### config.mk
export PLATFORM = ihp-sg13g2
export DESIGN_NAME = paralelo_serial_tx_param
export DESIGN_NICKNAME = d
export VERILOG_FILES = /design/src/rtl/phy_pkg.sv /design/src/rtl/serializer_shift.sv /design/src/rtl/paralelo_serial_tx_param.sv
export SDC_FILE = /design/constraint.sdc
export NUM_CORES = 1
export LEC_CHECK = 0
export ABC_AREA = 1
export BUFFER_PORTS_ARGS = -buffer_cell sg13g2_buf_1
export CAP_MARGIN = 5
export CORE_AREA = 20 20 83 86
export CTS_BUF_LIST = sg13g2_buf_2 sg13g2_buf_4 sg13g2_buf_8
export DETAILED_ROUTE_END_ITERATION = 12
export DIE_AREA = 0 0 103 106
export HOLD_SLACK_MARGIN = 0.03
export SLEW_MARGIN = 25
export SYNTH_ARGS = -nofsm -noshare
export SYNTH_HDL_FRONTEND = slang
export SYNTH_SLANG_ARGS = --single-unit
### constraint.sdc
create_clock -name clk_32f -period 1.9 [get_ports clk_32f]
set_input_delay 0.095 -clock clk_32f [delete_from_list [all_inputs] [get_ports clk_32f]]
set_output_delay 0.095 -clock clk_32f [all_outputs]
set_load 0.05 [all_outputs]
### src/rtl/phy_pkg.sv
// Shared constants, state encoding and sizing helper for the serial PHY blocks.
package phy_pkg;

    localparam logic [7:0] COM_DEFAULT = 8'hBC;
    localparam logic [7:0] IDL_DEFAULT = 8'h7C;

    typedef enum logic {
        SYNC   = 1'b0,
        ACTIVE = 1'b1
    } phy_state_e;

    function automatic int cnt_width(input int n);
        return (n > 1) ? $clog2(n) : 1;
    endfunction

endpackage

### src/rtl/serializer_shift.sv
// Symbol shift register and bit counter; reloads from load_data on every symbol boundary.
module serializer_shift
    import phy_pkg::*;
#(
    parameter int DATA_W    = 8,
    parameter bit MSB_FIRST = 1'b1
) (
    input  logic              clk_32f,
    input  logic              reset_L,
    input  logic [DATA_W-1:0] load_data,
    output logic              boundary,
    output logic              data_out,
    output logic              symbol_start
);

    localparam int CW = cnt_width(DATA_W);
    localparam logic [CW-1:0] LAST = CW'(DATA_W - 1);

    logic [DATA_W-1:0] sh_q, sh_d;
    logic [CW-1:0]     cnt_q, cnt_d;

    assign boundary = (cnt_q == LAST);

    always_comb begin
        sh_d  = sh_q;
        cnt_d = cnt_q;
        if (boundary) begin
            sh_d  = load_data;
            cnt_d = '0;
        end else begin
            cnt_d = cnt_q + CW'(1);
            if (MSB_FIRST) begin
                sh_d = {sh_q[DATA_W-2:0], 1'b0};
            end else begin
                sh_d = {1'b0, sh_q[DATA_W-1:1]};
            end
        end
    end

    // cnt resets to the last bit so the first edge after release is a boundary
    always_ff @(posedge clk_32f or negedge reset_L) begin
        if (!reset_L) begin
            sh_q  <= '0;
            cnt_q <= LAST;
        end else begin
            sh_q  <= sh_d;
            cnt_q <= cnt_d;
        end
    end

    assign data_out     = MSB_FIRST ? sh_q[DATA_W-1] : sh_q[0];
    assign symbol_start = (cnt_q == '0) && reset_L;

endmodule

### src/rtl/paralelo_serial_tx_param.sv
// Parallel-to-serial PHY transmitter: COM training run, then user words or IDL fillers.
module paralelo_serial_tx_param
    import phy_pkg::*;
#(
    parameter int              DATA_W     = 8,
    parameter logic [DATA_W-1:0] COM_SYM  = DATA_W'(COM_DEFAULT),
    parameter logic [DATA_W-1:0] IDL_SYM  = DATA_W'(IDL_DEFAULT),
    parameter int              SYNC_COUNT = 4,
    parameter bit              MSB_FIRST  = 1'b1
) (
    input  logic              clk_32f,
    input  logic              reset_L,
    input  logic              active,
    input  logic [DATA_W-1:0] in_data,
    input  logic              in_valid,
    output logic              in_ready,
    output logic              data_out,
    output logic              symbol_start,
    output logic              link_up
);

    localparam int CCW = cnt_width(SYNC_COUNT + 1);
    localparam logic [CCW-1:0] COM_TARGET = CCW'(SYNC_COUNT);

    phy_state_e        state_q, state_d;
    logic [CCW-1:0]    com_cnt_q, com_cnt_d;
    logic [DATA_W-1:0] next_sym;
    logic              boundary;

    serializer_shift #(
        .DATA_W    (DATA_W),
        .MSB_FIRST (MSB_FIRST)
    ) u_shift (
        .clk_32f      (clk_32f),
        .reset_L      (reset_L),
        .load_data    (next_sym),
        .boundary     (boundary),
        .data_out     (data_out),
        .symbol_start (symbol_start)
    );

    always_comb begin
        state_d   = state_q;
        com_cnt_d = com_cnt_q;
        next_sym  = COM_SYM;
        in_ready  = 1'b0;
        if (boundary) begin
            unique case (state_q)
                SYNC: begin
                    if ((com_cnt_q == COM_TARGET) && active) begin
                        state_d  = ACTIVE;
                        in_ready = 1'b1;
                        next_sym = in_valid ? in_data : IDL_SYM;
                    end else if (com_cnt_q != COM_TARGET) begin
                        com_cnt_d = com_cnt_q + CCW'(1);
                    end
                end
                ACTIVE: begin
                    // the COM sent on leaving counts as the first of the new run
                    if (!active) begin
                        state_d   = SYNC;
                        com_cnt_d = CCW'(1);
                    end else begin
                        in_ready = 1'b1;
                        next_sym = in_valid ? in_data : IDL_SYM;
                    end
                end
                default: state_d = SYNC;
            endcase
        end
    end

    always_ff @(posedge clk_32f or negedge reset_L) begin
        if (!reset_L) begin
            state_q   <= SYNC;
            com_cnt_q <= '0;
        end else begin
            state_q   <= state_d;
            com_cnt_q <= com_cnt_d;
        end
    end

    assign link_up = (state_q == ACTIVE);

endmodule

==> results of run 1 <==
cell usage in the layout, fill, tap and decap left out, types with 2 or more instances in the layout:
cell type  instances
nand3_1            6
nor2_1             3
xnor2_1            2
buf_1             18
nand2_1            9
o21ai_1            4
nand2b_1           4
nor2_2             3
a21oi_1            2
inv_1             13
nand2_2            2
dfrbpq_1          15
buf_2              5
nor2b_1           11
worst max-delay path: cells and delay by family (launching register included):
family,cells,cell delay [ps]
DFF,1,220
and+or+nand+nor,3,370
buffers and inverters,1,230
stage by stage:
| step | util | hold slack, ps | area [um^2] | total power [W] | worst slack (ps) |
|---|---|---|---|---|---|
| 3_3_place_gp | 0.367 | 252 | 1380 | 0.000622 | 1030 |
| 6_report | 0.385 | 84.3 | 1450 | 0.000745 | 812 |
| 5_1_grt | 0.385 | 76.1 | 1450 | 0.000780 | 708 |
| 3_5_place_dp | 0.367 | 247 | 1380 | 0.000628 | 982 |
| 2_1_floorplan | - | 185 | 1250 | 0.000591 | 963 |
| 4_1_cts | 0.380 | 45.0 | 1440 | 0.000750 | 802 |
path summary, 6_finish.rpt:
kind                                  start              end  depth (start not counted)
setup / recovery           u_shift.cnt_q[0]         in_ready                          4
hold / removal                   in_data[1]  u_shift.sh_q[1]                          3
setup reg to reg           u_shift.cnt_q[0]  u_shift.sh_q[3]                          6
hold reg to reg             u_shift.sh_q[5]  u_shift.sh_q[6]                          2
max in group asynchronous           reset_L     com_cnt_q[0]                          3
min in group asynchronous           reset_L  u_shift.sh_q[2]                          2
layer usage:
metal | vias up | global-route usage | wire (um)
Metal1 | 301 | - | -
Metal2 | 216 | 0.0768 | 1080
Metal3 | 13 | 0.0467 | 905
Metal4 | 0 | 0 | 60
Metal5 | - | 0 | 0
power breakdown:
group	internal (W)	switching, W
logic	0.0000450	0.0000734
registers	0.000478	0.0000257
clock network	0.0000534	0.0000691
registers in the layout, indices dropped and copies added, names as in the netlist:
register / count
com_cnt_q: 3
u_shift.sh_q: 8
u_shift.cnt_q: 3
link_up: 1
layout make-up:
type / instances / share of cell area
multi-input cells: 49 / 0.307
clock buffers: 5 / 0.0313
clock inverters: 1 / 0.00375
inverters: 13 / 0.0500
repair buffers: 19 / 0.101
flip-flops and latches: 15 / 0.506
cell families after synthesis:
logic type             after synthesis
flip-flops                          15
AO/OA/AOI/OAI                        7
buffers and inverters               13
AND/OR/NAND/NOR                     40
XOR/XNOR                             2
==> results.toml, run 1 <==
[clock_tree]
post-cts-setup-buffers = 0
cts_hold_buf = 0
cts_tree = "built"
clk_pin_slew_ps = 40
clock-root-buffer = "buf_2"
cts_buffers = 5
post_cts_resized = 0
clock_latency_ps = 190
cts.sink_count = 15
clock_path_buffers = 2
htreeDepth = 2

[timing]
setup_viol_count_final = 0
drv_slew = 0
timing.setup.tns_ps = 0
timing.fmax_mhz = 919
fin_crit_ps = 1090
hold_violations = 0
period_share = 0.573
relSlewSlack = 0.912
rsz0062_at_grt = "no"
worstMarginPinSlew_ps = 220
finClkSkew_ps = 7.31
drv_fanout = 0

[synthesis]
synthTopCellsByArea = "dfrbpq_1 59%, nor2b_1 8.0%, inv_1 5.2%"
synth_top_cell_by_area = "dfrbpq_1"
netlist_instances = 77
syn-num-nets = 89
synth_top_cells_by_count = "15 x dfrbpq_1, 12 x inv_1, 11 x nor2b_1"
synth-seq-cells = 15
synth_ff_type = "dfrbpq_1"
yosysSeqAreaShare = 0.586
synthMuxAreaShare = 0
synth_area_per_cell_um2 = 16.3
synth-simple-area-share = 0.281
synth.distinct_cells = 16
synth_top_area_frac = 0.586
yosysMostFrequentCell = "dfrbpq_1"
synth_comb_area_leader = "simple AND/OR/NAND/NOR gates"
synth_area_um2 = 1250
synth-xor-area-share = 0.0232
synth_compound_area_frac = 0.0521
yosysWarnings = 1

[die]
tap_cells = 0
die-area_um2 = 10900
die_h_um = 106
die_x_um = 103
coreArea_um2 = 3770
boundaryPins = 16
initial_core_util = 0.332
fp-row-count = 16

[detailed_routing]
drtPass1Iterations = 4
via_count = 530
vias_per_cell = 5.20
drtIter0Drc = 61
ant_nets = 0
routed_wl_mm = 2.05
wl_per_cell_um = 20.1
remaining_drc_errors = 0

[global_route]
grt_max_degree = 9
grt-ovfl-total = 0
grt_pass1_wl_mm = 3.28
track_usage = 0.0298
antenna_found_initial = 0
grt_pass1_vias = 533

[placement]
place.gp.congestion = 0.503
dpl.hpwl_mm = 1.65
dpl.cell_count = 95
io_buffers = 15

[final_layout]
fin_nets = 115
multi_input_area_um2 = 446
syn_to_final_growth_pct = 15.8
seqCellArea_um2 = 735
fin_cells = 102
n_fill_cell = 251
drive_gt1_frac = 0.108
diodes = 0

[setup_path]
crit_fanout = 4
cp-end-kind = "primary output"
cp_slowest_cell = "buf_1"
cp-start-kind = "register"
cp.arrival_ps = 990
crit_top_cell = "nor2_2"
r2r_slack_ps = 990
cpPeakStageDelay_ps = 230
crit_chain = "nor2_2, nand3_1, nor2_2, buf_1"
worstPathRequired_ps = 1800
critPathKind = "register to primary output"

[power_and_ir_drop]
max-vdd-ir-drop_mv = 4.09
power-per-cell-area_nw_per_um2 = 513
p_leak_nw = 149

[run_status]
status = "completed"

[flow_run]
cap_violations = 0

[hold_path]
min_path_type = "input port to register"
(Power assumes the default switching activity.)
==> run 2, diff against run 1 <==
==> constraint.sdc (replaced) <==
create_clock -name clk_32f -period 1.1 [get_ports clk_32f]
set_input_delay 0.055 -clock clk_32f [delete_from_list [all_inputs] [get_ports clk_32f]]
set_output_delay 0.055 -clock clk_32f [all_outputs]
set_load 0.05 [all_outputs]
==> results.toml, run 2 (synthesis gave the netlist of run 1 again) <==
[run_status]
status = "completed"

[global_route]
grt_max_degree = 9
grt_pass1_wl_mm = 3.29
grt_pass1_vias = 531
antenna_found_initial = 0
track_usage = 0.0300
grt-ovfl-total = 0

[setup_path]
cp.arrival_ps = 950
cp-end-kind = "primary output"
cp-start-kind = "register"
regToRegEndpoint = "u_shift.sh_q[2]"
cpPeakStageDelay_ps = 220
crit_chain = "nor2_2, nand3_1, nor2_2, buf_4"
crit_fanout = 4
cp_slowest_cell = "dfrbpq_1"
r2r_cells = 7
worst_r2r_startpoint = "u_shift.cnt_q[0]"
worstPathRequired_ps = 1040
crit_start = "u_shift.cnt_q[0]"
crit_path_end = "in_ready"
r2r_slack_ps = 190
crit_top_cell = "nor2_2"
critPathKind = "register to primary output"

[detailed_routing]
drtIter0Drc = 41
wl_metal4_um = 3
wl_per_cell_um = 19.4
drtPass1Iterations = 2
wl_metal2_mm = 1.12
ant_nets = 0
remaining_drc_errors = 0
vias_per_cell = 4.99
metal3WireLength_um = 914
routed_wl_mm = 2.03
via_count = 524

[final_layout]
largest_reg_flops = 8
diodes = 0
largest_register = "u_shift.sh_q"
fin_cells = 105
n_fill_cell = 245
fin_nets = 118
layout_common_cells = "15 x dfrbpq_1, 15 x buf_1, 13 x inv_1, 11 x nor2b_1, 9 x nand2_1"
drive_gt1_frac = 0.143
syn_to_final_growth_pct = 22.0
largestRegisters = "u_shift.sh_q x8, com_cnt_q x3, u_shift.cnt_q x3"
postLayoutCellArea_um2 = 1530

[power_and_ir_drop]
clkPwrFrac = 0.161
p_leak_nw = 146
p_sw_w = 0.000291
internal_power_w = 0.00100
power_frac_comb = 0.163
power-per-cell-area_nw_per_um2 = 847
power_frac_seq = 0.676
swShare = 0.225
max-vdd-ir-drop_mv = 7.04

[flow_run]
cap_violations = 0

[timing]
drv_fanout = 0
drv_slew = 0
rsz0062_at_grt = "yes"
period_share = 0.912
finClkSkew_ps = 4.55
timing.fmax_mhz = 997
relSlewSlack = 0.912
fin_crit_ps = 1000
setup_viol_count_final = 0
worstMarginPinSlew_ps = 220
hold_slack_ps = 74.0
hold_violations = 0

[clock_tree]
htreeDepth = 2
cts.sink_count = 15
clock-root-buffer = "buf_2"
clock_latency_ps = 180
clock_path_buffers = 2
cts_buffers = 5
cts_tree = "built"
clk_pin_slew_ps = 40

[die]
fp-row-count = 16
coreArea_um2 = 3770
tap_cells = 0
die_x_um = 103
boundaryPins = 16
initial_core_util = 0.332
die-area_um2 = 10900
die_h_um = 106

[hold_path]
min_path_type = "input port to register"

[placement]
dpl_cell_area_um2 = 1410
io_buffers = 15
place.gp.congestion = 0.502
dpl.hpwl_mm = 1.57
dpl.cell_count = 95
==> run 2: cell count changes in the layout (fill, tap and decap cells not counted) <==
cell and change:
buf_8 +1, buf_4 +3, buf_1 -3, dlygate4sd3_1 +2
==> run 2: timing repair <==
action	4_1_cts	5_1_grt
setup buffers	0	1
hold endpoints to repair	1	2
resized for setup	0	2
hold buffers	1	2
setup endpoints to repair	0	2
==> run 2: worst min path at each step <==
stage	start	to	slack, ps	cells after the start
global route	in_data[6]	u_shift.sh_q[6]	60	3
detailed placement	in_data[0]	u_shift.sh_q[0]	210	2
floorplan	reset_L	com_cnt_q[0]	150	0
finish	in_valid	u_shift.sh_q[7]	70	3
global placement	in_data[0]	u_shift.sh_q[0]	210	2
CTS	in_data[1]	u_shift.sh_q[1]	30	3
==> run 2: power groups by stage <==
stage	combinational (W)	clock, W	sequential, W
floorplan	0.000124	0	0.000897
global placement	0.000202	0	0.000878
detailed placement	0.000206	0	0.000882
CTS	0.000208	0.000220	0.000874
global route	0.000236	0.000241	0.000880
finish	0.000211	0.000209	0.000875
==> run 2: critical path, delay by kind of cell (launching register included) <==
family / cells / cell delay (ps)
flip-flops: 1 / 220
AND/OR/NAND/NOR: 3 / 390
buffers and inverters: 1 / 160
==> run 2: per-layer routing <==
layer,vias up,global-route usage,share of wire
Metal3,2,0.0454,0.45
Metal4,0,0,0.0015
Metal1,306,-,-
Metal5,-,0,0
Metal2,216,0.0795,0.55
==> run 2: layout make-up <==
| class | instances | area, um^2 | area share |
|---|---|---|---|
| clock buffer | 5 | 45.4 | 0.0297 |
| clock inverter | 1 | 5.44 | 0.00356 |
| inverter | 13 | 72.6 | 0.0474 |
| multi-input combinational | 49 | 446 | 0.292 |
| sequential | 15 | 735 | 0.480 |
| timing repair buffer | 22 | 225 | 0.147 |
==> run 2: through the flow <==
step                total power (W)   util  setup TNS [ps]  setup slack [ps]
floorplan                   0.00102      -               0               163
global placement            0.00108  0.373               0               225
detailed placement          0.00109  0.373               0               150
CTS                         0.00130  0.391               0              16.9
global route                0.00136  0.405           -30.0             -30.0
finish                      0.00130  0.405               0              96.9
